--- config.mk ---
export PLATFORM = ihp-sg13g2
export DESIGN_NAME = vec_mag_stream_arb
export DESIGN_NICKNAME = d
export VERILOG_FILES = /design/src/rtl/vec_mag_pkg.sv /design/src/rtl/vec_mag_axis_skid.sv /design/src/rtl/vec_mag_stream_arb.sv
export SDC_FILE = /design/constraint.sdc
export NUM_CORES = 1
export LEC_CHECK = 0
export BUFFER_PORTS_ARGS = -buffer_cell sg13g2_buf_2
export CORE_UTILIZATION = 56
export CTS_CLUSTER_DIAMETER = 100
export DETAILED_ROUTE_END_ITERATION = 10
export HOLD_SLACK_MARGIN = 0.06
export PLACE_DENSITY = 0.92
export SLEW_MARGIN = 20
export SYNTH_ARGS = -nofsm -noshare
export SYNTH_HDL_FRONTEND = slang
export SYNTH_SLANG_ARGS = --single-unit
--- constraint.sdc ---
create_clock -name clk -period 4.1 [get_ports clk]
set_input_delay 0.82 -clock clk [delete_from_list [all_inputs] [get_ports clk]]
set_output_delay 0.82 -clock clk [all_outputs]
set_load 0.05 [all_outputs]
--- src/rtl/vec_mag_pkg.sv ---
// Shared definitions for the vec_mag stream arbiter slice.
// Holds the default widths, the arbiter state type and the tid sizing helper.
package vec_mag_pkg;

    localparam int COORD_WIDTH_DEF = 8;
    localparam int BEAT_WIDTH_DEF  = 4 * COORD_WIDTH_DEF;

    typedef enum logic {
        IDLE   = 1'b0,
        LOCKED = 1'b1
    } arb_state_t;

    function automatic int beat_width(input int cw);
        return 4 * cw;
    endfunction

    function automatic int tid_width(input int n);
        return (n > 1) ? $clog2(n) : 1;
    endfunction

endpackage

--- src/rtl/vec_mag_axis_skid.sv ---
// Two-entry skid buffer carrying data, last and tid between the arbiter and the core.
// Input ready comes straight from a flop so the arbiter never sees a long ready path.
module vec_mag_axis_skid #(
    parameter int DW = 32,
    parameter int TW = 2
) (
    input  logic          clk,
    input  logic          rst,
    input  logic [DW-1:0] in_data,
    input  logic          in_last,
    input  logic [TW-1:0] in_tid,
    input  logic          in_valid,
    output logic          in_ready,
    output logic [DW-1:0] out_data,
    output logic          out_last,
    output logic [TW-1:0] out_tid,
    output logic          out_valid,
    input  logic          out_ready,
    output logic          empty
);

    logic          out_valid_q;
    logic [DW-1:0] out_data_q;
    logic          out_last_q;
    logic [TW-1:0] out_tid_q;
    logic          skid_valid_q;
    logic [DW-1:0] skid_data_q;
    logic          skid_last_q;
    logic [TW-1:0] skid_tid_q;
    logic          in_fire;

    assign in_ready  = ~skid_valid_q;
    assign in_fire   = in_valid & in_ready;
    assign out_data  = out_data_q;
    assign out_last  = out_last_q;
    assign out_tid   = out_tid_q;
    assign out_valid = out_valid_q;
    assign empty     = ~out_valid_q & ~skid_valid_q;

    // Refill the output stage from skid first, then from input; park input in skid on stall.
    always_ff @(posedge clk) begin
        if (rst) begin
            out_valid_q  <= 1'b0;
            out_data_q   <= '0;
            out_last_q   <= 1'b0;
            out_tid_q    <= '0;
            skid_valid_q <= 1'b0;
            skid_data_q  <= '0;
            skid_last_q  <= 1'b0;
            skid_tid_q   <= '0;
        end else if (!out_valid_q || out_ready) begin
            if (skid_valid_q) begin
                out_valid_q  <= 1'b1;
                out_data_q   <= skid_data_q;
                out_last_q   <= skid_last_q;
                out_tid_q    <= skid_tid_q;
                skid_valid_q <= 1'b0;
            end else begin
                out_valid_q <= in_fire;
                if (in_fire) begin
                    out_data_q <= in_data;
                    out_last_q <= in_last;
                    out_tid_q  <= in_tid;
                end
            end
        end else if (in_fire) begin
            skid_valid_q <= 1'b1;
            skid_data_q  <= in_data;
            skid_last_q  <= in_last;
            skid_tid_q   <= in_tid;
        end
    end

endmodule

--- src/rtl/vec_mag_stream_arb.sv ---
// Round-robin packet arbiter merging NUM_SRC AXI-Stream sources onto one vec_mag core.
// A grant is held for a whole packet; the decision costs one idle cycle per packet.
module vec_mag_stream_arb
    import vec_mag_pkg::*;
#(
    parameter int NUM_SRC     = 4,
    parameter int COORD_WIDTH = COORD_WIDTH_DEF
) (
    input  logic                                        clk,
    input  logic                                        rst,
    input  logic                                        enable_i,
    input  logic [NUM_SRC-1:0][beat_width(COORD_WIDTH)-1:0] s_axis_tdata,
    input  logic [NUM_SRC-1:0]                          s_axis_tvalid,
    input  logic [NUM_SRC-1:0]                          s_axis_tlast,
    output logic [NUM_SRC-1:0]                          s_axis_tready,
    output logic [beat_width(COORD_WIDTH)-1:0]          m_axis_tdata,
    output logic                                        m_axis_tvalid,
    output logic                                        m_axis_tlast,
    output logic [tid_width(NUM_SRC)-1:0]               m_axis_tid,
    input  logic                                        m_axis_tready,
    output logic                                        busy_o,
    output logic [tid_width(NUM_SRC)-1:0]               grant_o,
    output logic [31:0]                                 beat_cnt_o
);

    localparam int BW = beat_width(COORD_WIDTH);
    localparam int TW = tid_width(NUM_SRC);

    arb_state_t    state_q, state_d;
    logic [TW-1:0] grant_q, grant_d;
    logic [TW-1:0] rr_ptr_q, rr_ptr_d;
    logic [TW-1:0] win_idx;
    logic          win_found;
    logic          skid_in_valid;
    logic          skid_in_ready;
    logic          skid_out_valid;
    logic          skid_empty;

    // Round-robin search starting one past the last granted source.
    always_comb begin
        int            idx;
        logic [TW-1:0] cand;
        win_found = 1'b0;
        win_idx   = '0;
        idx       = 0;
        cand      = '0;
        for (int k = 1; k <= NUM_SRC; k++) begin
            idx  = (int'(rr_ptr_q) + k) % NUM_SRC;
            cand = TW'(idx);
            if (!win_found && s_axis_tvalid[cand]) begin
                win_found = 1'b1;
                win_idx   = cand;
            end
        end
    end

    // Arbiter next state, grant latch and per-source ready steering.
    always_comb begin
        state_d       = state_q;
        grant_d       = grant_q;
        rr_ptr_d      = rr_ptr_q;
        skid_in_valid = 1'b0;
        s_axis_tready = '0;
        unique case (state_q)
            IDLE: begin
                if (enable_i && win_found) begin
                    state_d  = LOCKED;
                    grant_d  = win_idx;
                    rr_ptr_d = win_idx;
                end
            end
            LOCKED: begin
                skid_in_valid          = s_axis_tvalid[grant_q];
                s_axis_tready[grant_q] = skid_in_ready & ~rst;
                if (skid_in_valid && skid_in_ready && s_axis_tlast[grant_q]) begin
                    state_d = IDLE;
                end
            end
            default: state_d = IDLE;
        endcase
    end

    // Arbiter state register; pointer resets to the last source so source 0 wins first.
    always_ff @(posedge clk) begin
        if (rst) begin
            state_q  <= IDLE;
            grant_q  <= '0;
            rr_ptr_q <= TW'(NUM_SRC - 1);
        end else begin
            state_q  <= state_d;
            grant_q  <= grant_d;
            rr_ptr_q <= rr_ptr_d;
        end
    end

    vec_mag_axis_skid #(
        .DW (BW),
        .TW (TW)
    ) u_skid (
        .clk       (clk),
        .rst       (rst),
        .in_data   (s_axis_tdata[grant_q]),
        .in_last   (s_axis_tlast[grant_q]),
        .in_tid    (grant_q),
        .in_valid  (skid_in_valid),
        .in_ready  (skid_in_ready),
        .out_data  (m_axis_tdata),
        .out_last  (m_axis_tlast),
        .out_tid   (m_axis_tid),
        .out_valid (skid_out_valid),
        .out_ready (m_axis_tready),
        .empty     (skid_empty)
    );

    assign m_axis_tvalid = skid_out_valid & ~rst;
    assign busy_o        = (state_q == LOCKED) | ~skid_empty;
    assign grant_o       = grant_q;

    // Count master-side handshakes, wrapping naturally at 32 bits.
    always_ff @(posedge clk) begin
        if (rst) begin
            beat_cnt_o <= '0;
        end else if (m_axis_tvalid && m_axis_tready) begin
            beat_cnt_o <= beat_cnt_o + 32'd1;
        end
    end

endmodule

# Word-level counts from Yosys, hierarchy flattened
# Cells that the tools add are included.
# word_totals
register_bits	109
input_bits	140
output_inout_bits	75
elab_cells	89
# op_classes
add_sub_neg	5
n_lt_le_gt_ge	6
n_mux	36
bitwise	12
reduce_logical	18
# op_table
op	n
$mux W32	3
$bmux W32 S2	1
$add A32 B1 Y32 const B	1
$mux W1	17
$lt A2 B3 Y1 const B	5
$bmux W1 S2	6
$mux W2	6
$logic_and A1 B1 Y1	8
$not A1 Y1	6
$reduce_and A2 Y1	3
$add A2 B1 Y2 const B	2
$add A2 B2 Y2 const B	2
$and A1 B1 Y1	4
$and A4 B4 Y4	1
$logic_not A1 Y1	4
$mux W4	1
$demux W1 S2	1
$ge A2 B1 Y1 const B	1
$pmux W1 S2	1
$reduce_bool A2 Y1	1
$reduce_or A2 Y1	1
$logic_or A1 B1 Y1	1
$or A1 B1 Y1	1

# Depth between registers and ports, before layout
# Gate-level depths: netlist of run 1.
# depth
depth_word	16
ltp_mapped	8
depth_no_buf	5

# Modules after synthesis
# A second synthesis of run 1 with hierarchy kept.
# hier_totals
hier_cells	634
hier_area_um2	12494.0
# modules_own_cells
mod	n_inst	cells_per_inst	area_per_inst_um2	seq_area_each_um2
vec_mag_axis_skid	1	372	7529.8	3527.2
vec_mag_stream_arb	1	262	4964.2	1812.6

# Least setup slack after synthesis of run 1
# OpenSTA, ideal clock, no wires.
# synth_path
path_kind	input -> output
startpoint	input rst
endpoint	output s_axis_tready[0]
t_arrival_ns	1.747
required_ns	3.280
path_slack_ns	1.533
cell_stages	4
n_path_buf	1
cell_sequence	buf_4 inv_1 nand2_1 nor4_1
# synth_between
elab_chain_len	4
# synth_lines
element	line_no	text
from (decl)	vec_mag_stream_arb.sv:10	input logic rst,
$not A1 Y1	vec_mag_stream_arb.sv:74	s_axis_tready[grant_q] = skid_in_ready & ~rst;
$and A1 B1 Y1	vec_mag_stream_arb.sv:74	
$and A4 B4 Y4 (no source line)	--	
$mux W4	vec_mag_stream_arb.sv:64	unique case (state_q)
to (decl)	vec_mag_stream_arb.sv:15	output logic [NUM_SRC-1:0] s_axis_tready,
# Every way passes these cells.

# Worst setup path after layout of run 1
# Same ends and word-level chain as after synthesis.

==> results of run 1 <==
Yosys cell counts (12+ instances only):
| cell | instances | area, µm² |
|---|---|---|
| a21oi_1 | 114 | 1030 |
| buf_1 | 29 | 210 |
| buf_2 | 16 | 145 |
| dfrbpq_1 | 109 | 5340 |
| mux4_1 | 34 | 1300 |
| nand2_1 | 85 | 617 |
| nand3_1 | 15 | 136 |
| nand4_1 | 12 | 131 |
| nor2_1 | 33 | 240 |
| nor2b_1 | 42 | 381 |
| o21ai_1 | 42 | 381 |
| xor2_1 | 19 | 276 |
flip-flops by register name (all words and copies together), names as in the netlist:
| signal | flops |
|---|---|
| grant_o | 2 |
| u_skid.out_last | 1 |
| u_skid.skid_last_q | 1 |
| rr_ptr_q | 2 |
| state_q | 1 |
| u_skid.out_data | 32 |
| u_skid.skid_valid_q | 1 |
| u_skid.skid_data_q | 32 |
| u_skid.out_tid | 2 |
| u_skid.out_valid | 1 |
| u_skid.skid_tid_q | 2 |
| beat_cnt_o | 32 |
power breakdown:
| part | internal (mW) | total (mW) | switching, mW |
|---|---|---|---|
| Sequential | 1.48 | 1.50 | 0.0168 |
| Combinational | 0.147 | 0.327 | 0.180 |
| Clock | 0.586 | 0.884 | 0.299 |
| Total | 2.22 | 2.71 | 0.496 |
cells in the final DEF, fill, tap and decap left out:
master,instances
buf_2,214
a21oi_1,114
nand4_1,12
nand2_2,1
nor3_1,10
and4_1,1
mux2_1,1
nand2b_1,3
nor3_2,1
nor4_1,3
and2_1,4
or3_1,7
xnor2_1,5
buf_1,62
tiehi,109
nor2b_1,42
nand2_1,85
dfrbpq_1,109
buf_8,1
nor2_1,33
mux4_1,34
xor2_1,19
nand3b_1,2
buf_16,16
nand3_1,15
or2_1,4
o21ai_1,42
or4_1,1
and3_1,2
nor4_2,1
a22oi_1,1
inv_1,10
final timing paths:
check	from	end	slack (ns)	cells past startpoint
setup / recovery	rst	s_axis_tready[0]	1.69	6
hold reg to reg	u_skid.skid_data_q[18]$_SDFFE_PP0P_	u_skid.skid_data_q[18]$_SDFFE_PP0P_	0.30	2
hold / removal	u_skid.skid_data_q[18]$_SDFFE_PP0P_	u_skid.skid_data_q[18]$_SDFFE_PP0P_	0.30	2
setup reg to reg	grant_o[1]$_SDFFE_PP0P_	u_skid.out_data[10]$_SDFFE_PP0P_	1.76	9
cells by family after synthesis:
kind of cell,synth area share
other,0.000666
AOI/OAI and AO/OA,0.131
and+or+nand+nor,0.178
xor gates and xnor gates,0.0320
DFF,0.490
buffers and inverters,0.0476
muxes,0.121
worst reg2reg max path, stage by stage, from the launching register on:
cell      delay (ns)
dfrbpq_1        0.21
buf_1           0.21
buf_1           0.30
buf_1           0.28
buf_1           0.30
buf_1           0.35
mux4_1          0.34
nor2b_1         0.09
a21oi_1         0.07
a21oi_1         0.08
stage by stage:
| stage | instance area [µm²] | cells | utilization | hold slack [ns] | setup slack, ns |
|---|---|---|---|---|---|
| floorplan | 11700 | 721 | - | 0.278 | 1.53 |
| CTS | 14400 | 964 | 0.758 | 0.300 | 1.68 |
| global placement | 13600 | 944 | 0.718 | 0.286 | 1.71 |
| detailed placement | 13600 | 944 | 0.718 | 0.292 | 1.65 |
| finish | 14400 | 964 | 0.758 | 0.298 | 1.69 |
| global route | 14400 | 964 | 0.758 | 0.316 | 1.59 |
routing by layer:
metal   share of wire  vias to the layer above
Metal5        0.00028                        -
Metal4          0.031                        2
Metal3           0.43                      124
Metal2           0.54                     2362
Metal1              -                     2864
area by class of cell:
class / instances / area [µm²]
Fill cell: 803 / 4580
Tie cell: 109 / 791
Clock buffer: 17 / 749
Timing Repair Buffer: 276 / 2390
Sequential cell: 109 / 5340
Inverter: 7 / 38.1
Clock inverter: 3 / 16.3
Multi-Input combinational cell: 443 / 5030
==> impl_metrics.toml, run 1 <==
[critical_path]
crit_type = "in2out"
crit_path_frequent_cell = "buf_2"
timing.critical_path.max_delay_family = "buffers and inverters"
cp_required_ns = 3.28
worstPathMaxFanout = 8
worst_setup_path_end_kind = "output port"
crit_path_max_incr_delay_ns = 0.19
type_of_origin_of_the_critical_path = "input port"
worst-endpoint-arrival_ns = 1.59
combined_buffer_and_inverter_count_along_the_critical_path = 4
cp_slowest_cell = "buf_2"
crit_path_cell_trace = "buf_2, inv_1, buf_1, nand2_1, nor4_1, buf_2"

[finish]
num-nets-final = 1103
flow.area_growth_from_synthesis_pct = 31.7
num_antenna_cells = 0
post_route_cells_drive_above_1_share = 0.243

[floorplanning]
std_cell_rows = 36
die_area_um2 = 30500
die_width_um = 175
ios = 215
initial_core_util = 0.575
die_y_um = 175
num_tap_cells = 0
core_um2 = 18900

[grt]
grt_usage = 0.110
global_route_wire_length_before_repair_um = 38500
gr-usage-metal3 = 0.164
first_global_vias = 5530
grt-ovfl-total = 0
pin_count_of_the_biggest_net_entering_global_routing = 17
grt.metal2_usage = 0.286
busiest_layer = "Metal2"
groute.layer.metal4.usage = 0.00252
number_of_antenna_violations_at_the_first_check_in_global_routing = 0

[clock_network]
cts.sinks = 109
worst_skew_pair.late_latency_ns = 0.29
postCtsResizedCells = 0
clock_tree_from_tritoncts = "built"
cts_bufs_inserted = 17
clk_pin_slew_worst_paths_ns = 0.03
clk_root_buffer_cell = "buf_8"
clock_path_buffers = 2
postCtsHoldBufs = 0
cts_htree_levels = 4
cts.repair_timing.setup_buffer_count = 0

[route]
metal4_length_um = 767
metal2Wirelength_um = 13600
routed_via_density = 5.55
route.final.wire_length_um = 25000
drtIter0Drc = 287
detailroute.via_count = 5352
wl_metal3_um = 10700
drc = 0
drt.antenna.violating_nets = 0
drt-pass1-iter-count = 4
wl_per_cell_um = 26.0

[synthesis]
syn-cell-area_um2 = 10900
yosysUniqueCellTypes = 32
flip_flop_and_latch_count_after_synthesis = 109
mean_area_per_synthesized_cell_um2 = 17.8
synth_seq_area_share = 0.490
yosys_most_used_dff = "dfrbpq_1"
synthesis.instances = 613
synthesis.yosys.warnings = 1

[power]
peakVddDrop_uv = 2650
power_density_over_cell_area_nw_per_um2 = 189
total_power_mw = 2.71
power_leakage_nw = 383

[timing]
clock-skew-final_ns = 0.00299
finalCritPeriodShare = 0.589
drv_fanout = 1
unrepaired_setup_endpoints_after_global_routing = "false"
fmax_mhz = 414
slew_viol_final = 0
slew_headroom = 0.863
worst-slew-pin-transition_ns = 0.343
hold_violations = 0
period_needed_ns = 2.41
setup_violations_final = 0
fin_setup_tns_ns = 0

[placement]
place.port_buffers = 214
globalplace.congestion = 0.603
detailed_place_hpwl_um = 20300

[status]
violated_checks = "fanout limit"
status = "finished, violations left"

[job]
maximum_capacitance_violations = 0

[hold_path]
hp-class = "reg2reg"
Power figures use the tool's default switching activity.
==> inputs of run 2 (changes only) <==
Settings changed: CORE_UTILIZATION 56 to 47, PLACE_DENSITY 0.92 to 0.83.
Clock period 4.1 ns to 2.1 ns, I/O delays scaled along.
==> impl_metrics.toml, run 2 (same netlist as run 1, synthesis figures left out) <==
[status]
status = "finished, violations left"
violated_checks = "fanout limit"

[finish]
post_route_cells_drive_above_1_share = 0.255
num_antenna_cells = 0
final_common_cell = "buf_2"
stdcell_count = 966
commonest_cells_after_routing_fill_and_taps_aside = "225 x buf_2, 114 x a21oi_1, 109 x dfrbpq_1, 109 x tiehi, 85 x nand2_1"
layout.core_utilization = 0.644
flow.area_growth_from_synthesis_pct = 32.2
num-nets-final = 1105

[clock_network]
clk_root_buffer_cell = "buf_8"
cts.sinks = 109
clock_path_buffers = 2
cts_bufs_inserted = 17
cts.repair_timing.setup_buffer_count = 0
cts_htree_levels = 4
postCtsHoldBufs = 0
postCtsResizedCells = 0
worst_skew_pair.late_latency_ns = 0.30
clk_pin_slew_worst_paths_ns = 0.03
clock_tree_from_tritoncts = "built"

[grt]
first_global_vias = 5514
grt-ovfl-total = 0
global_route_wire_length_before_repair_um = 37600
grt_usage = 0.0923
number_of_antenna_violations_at_the_first_check_in_global_routing = 0
pin_count_of_the_biggest_net_entering_global_routing = 17

[job]
maximum_capacitance_violations = 0

[critical_path]
cp_required_ns = 1.68
crit_path_cell_trace = "buf_1, buf_1, nor3_1, buf_2"
cp_slowest_cell = "buf_1"
crit_type = "reg2out"
crit_path_max_incr_delay_ns = 0.33
crit_path_frequent_cell = "buf_1"
worstPathMaxFanout = 8
worst-endpoint-arrival_ns = 1.43
type_of_origin_of_the_critical_path = "flip-flop"
worst_setup_path_end_kind = "output port"

[floorplanning]
num_tap_cells = 0
std_cell_rows = 39
core_um2 = 22400
initial_core_util = 0.487
die_area_um2 = 35100
die_y_um = 187
die_width_um = 187
ios = 215

[power]
clockPowerShare = 0.325
combinationalPowerShare = 0.120
power_switching_mw = 0.949
internal-power_mw = 4.33
power_leakage_nw = 588
swShare = 0.180
p_seq_frac = 0.555
peakVddDrop_uv = 7550
power_density_over_cell_area_nw_per_um2 = 367

[timing]
finalHoldWorstSlack_ns = 0.297
hold_violations = 0
final.setup.worst_slack_ns = 0.251
slew_headroom = 0.847
clock-skew-final_ns = 0.00628
setup_violations_final = 0
unrepaired_setup_endpoints_after_global_routing = "false"
slew_viol_final = 0
worst-slew-pin-transition_ns = 0.384
fin_setup_tns_ns = 0
period_needed_ns = 1.85
drv_fanout = 1
fmax_mhz = 541
finalCritPeriodShare = 0.881

[placement]
detailed_place_hpwl_um = 20100
globalplace.congestion = 0.610
placed_cells = 946
dpl_worst_slack_ns = 0.311
place.port_buffers = 214

[route]
route.final.wire_length_um = 24200
wl_per_cell_um = 25.0
top_layer_used = "Metal4"
drc = 0
drtIter0Drc = 321
drt-pass1-iter-count = 4
wl_metal3_um = 10000
metal2Wirelength_um = 13500
routed_via_density = 5.38
metal4_length_um = 616
detailroute.via_count = 5195
drt.antenna.violating_nets = 0

[hold_path]
hp-class = "reg2reg"
==> run 2: cell type report <==
class | instances | area, µm²
Clock inverter | 3 | 16.3
Inverter | 7 | 38.1
Fill cell | 1109 | 7950
Timing Repair Buffer | 278 | 2440
Clock buffer | 17 | 749
Multi-Input combinational cell | 443 | 5030
Tie cell | 109 | 791
Sequential cell | 109 | 5340
==> run 2: power groups by stage <==
stage,Combinational (mW),Sequential [mW],Clock [mW]
final,0.635,2.93,1.72
after global routing,0.688,2.94,1.82
after CTS,0.634,2.93,1.75
after detailed placement,0.632,2.96,0
after global placement,0.621,2.96,0
after floorplan,0.336,3.04,0
==> run 2: through the flow <==
step,total power [mW],area (µm²)
after floorplan,3.38,11700
after global placement,3.58,13600
after detailed placement,3.59,13600
after CTS,5.32,14400
after global routing,5.45,14400
final,5.28,14400
==> run 2: worst max-delay path: cells and delay by family, from the launching register on <==
kind	cells	cell delay (ns)
flops	1	0.25
buf+inv	3	0.76
simple gates	1	0.12
==> run 2: path summary, 6_finish.rpt <==
check / slack (ns) / to / start / cells past startpoint
setup / recovery: 0.25 / s_axis_tready[1] / grant_o[1]$_SDFFE_PP0P_ / 4
hold / removal: 0.30 / u_skid.skid_data_q[31]$_SDFFE_PP0P_ / u_skid.skid_data_q[31]$_SDFFE_PP0P_ / 2
setup reg to reg: 0.48 / u_skid.out_data[1]$_SDFFE_PP0P_ / grant_o[1]$_SDFFE_PP0P_ / 6
hold reg to reg: 0.30 / u_skid.skid_data_q[31]$_SDFFE_PP0P_ / u_skid.skid_data_q[31]$_SDFFE_PP0P_ / 2
==> run 2: per-layer routing <==
metal / global-route usage / vias to the layer above
Metal5: 0 / -
Metal4: 0.00252 / 0
Metal3: 0.137 / 92
Metal2: 0.242 / 2244
Metal1: - / 2859
==> inputs of run 3 (changes only) <==
Settings changed: CELL_PAD_IN_SITES_DETAIL_PLACEMENT from default to 2, CELL_PAD_IN_SITES_GLOBAL_PLACEMENT from default to 2, CORE_UTILIZATION 47 to 30, PLACE_DENSITY 0.83 to 0.82.
==> impl_metrics.toml, run 3 (same netlist as run 1, synthesis figures left out) <==
[status]
status = "finished, violations left"
violated_checks = "fanout limit"

[timing]
finalCritPeriodShare = 0.843
worst-slew-pin-transition_ns = 0.380
finalHoldWorstSlack_ns = 0.299
setup_violations_final = 0
slew_viol_final = 0
hold_violations = 0
final.setup.worst_slack_ns = 0.330
fmax_mhz = 565
slew_headroom = 0.849
fin_setup_tns_ns = 0
period_needed_ns = 1.77
drv_fanout = 1
clock-skew-final_ns = 0.00442
unrepaired_setup_endpoints_after_global_routing = "false"

[grt]
first_global_vias = 5944
grt-ovfl-total = 0
number_of_antenna_violations_at_the_first_check_in_global_routing = 0
grt_usage = 0.0770
global_route_wire_length_before_repair_um = 44300
pin_count_of_the_biggest_net_entering_global_routing = 17

[floorplanning]
ios = 215
core_um2 = 35900
num_tap_cells = 0
die_width_um = 226
die_y_um = 226
die_area_um2 = 50900
std_cell_rows = 50
initial_core_util = 0.303

[route]
drt.antenna.violating_nets = 0
wl_per_cell_um = 29.9
drt-pass1-iter-count = 4
detailroute.via_count = 5273
drtIter0Drc = 173
routed_via_density = 5.39
drc = 0
metal4_length_um = 234
route.final.wire_length_um = 29300
wl_metal3_um = 12100
metal2Wirelength_um = 17000

[finish]
final_cell_area_um2 = 14500
stdcell_count = 979
num-nets-final = 1118
flow.area_growth_from_synthesis_pct = 32.8
final_common_cell = "buf_2"
post_route_cells_drive_above_1_share = 0.244
num_antenna_cells = 0
commonest_cells_after_routing_fill_and_taps_aside = "219 x buf_2, 114 x a21oi_1, 109 x dfrbpq_1, 109 x tiehi, 85 x nand2_1"
num-fill-cells = 2399

[critical_path]
worst_setup_path_end_kind = "output port"
rr_worst_depth = 6
crit_path_start = "grant_o[0]$_SDFFE_PP0P_"
rr_startpoint = "grant_o[1]$_SDFFE_PP0P_"
critical_path.reg2reg.endpoint = "u_skid.out_data[31]$_SDFFE_PP0P_"
worstPathMaxFanout = 8
reg2reg_setup_slack_ns = 0.42
type_of_origin_of_the_critical_path = "flip-flop"
cp_required_ns = 1.68
worst-endpoint-arrival_ns = 1.35
crit_type = "reg2out"

[placement]
place.port_buffers = 214
placement.cell_area_um2 = 13700
dpl_worst_slack_ns = 0.290
placed_cells = 959
detailed_place_hpwl_um = 24400
globalplace.congestion = 0.579

[clock_network]
clk_root_buffer_cell = "buf_8"
cts_htree_levels = 4
cts.sinks = 109
cts.repair_timing.setup_buffer_count = 0
clk_pin_slew_worst_paths_ns = 0.03
postCtsResizedCells = 0
clock_path_buffers = 2
postCtsHoldBufs = 0
clock_tree_from_tritoncts = "built"
cts_bufs_inserted = 17
worst_skew_pair.late_latency_ns = 0.30

[job]
maximum_capacitance_violations = 0

[hold_path]
hold-path-cell-count = 2
hp-class = "reg2reg"
hold-path-endpoint = "u_skid.skid_data_q[6]$_SDFFE_PP0P_"
min-delay-start = "u_skid.skid_data_q[6]$_SDFFE_PP0P_"

[power]
power_density_over_cell_area_nw_per_um2 = 369
power_leakage_nw = 1400
peakVddDrop_uv = 4200
## run 3: cell count changes in the layout (fill, tap and decap cells not counted)
cell	delta
buf_2	-6
buf_8	-1
buf_1	+20
## run 3: worst max-delay path, cell delays in order (launching register included)
cell and delay (ns):
dfrbpq_1 0.23, buf_1 0.23, buf_1 0.20, nor4_1 0.20, buf_2 0.19
## run 3: worst max path at each step
stage,slack [ns],end,cells after the start
floorplan,0.25,s_axis_tready[0],4
global route,0.17,s_axis_tready[1],4
detailed placement,0.29,beat_cnt_o[30]$_SDFFE_PP0P_,7
global placement,0.39,beat_cnt_o[31]$_SDFFE_PP0P_,7
CTS,0.25,s_axis_tready[1],4
finish,0.33,s_axis_tready[0],4
## run 3: area by class of cell
class	count	area [µm²]	share of cell area
clock buffer	17	749	0.0518
sequential	109	5340	0.369
clock inverter	3	16.3	0.00113
timing repair buffer	291	2510	0.173
tie	109	791	0.0546
inverter	7	38.1	0.00263
multi-input combinational	443	5030	0.348
## run 3: routing by layer
metal / global-route usage / vias up / share of wire
Metal1: - / 2898 / -
Metal2: 0.204 / 2333 / 0.58
Metal3: 0.114 / 42 / 0.41
Metal4: 0 / 0 / 0.0080
Metal5: 0 / - / 0
## run 3: where the power goes
part / internal, mW / switching, mW / total [mW]
logic: 0.291 / 0.364 / 0.655
clock network: 1.15 / 0.606 / 1.75
registers: 2.90 / 0.0311 / 2.93
total: 4.33 / 1.00 / 5.34
## run 3: through the flow
stage / total power [mW] / utilization
2_1_floorplan: 3.38 / -
3_3_place_gp: 3.60 / 0.382
3_5_place_dp: 3.62 / 0.382
4_1_cts: 5.40 / 0.403
5_1_grt: 5.52 / 0.403
6_report: 5.34 / 0.403
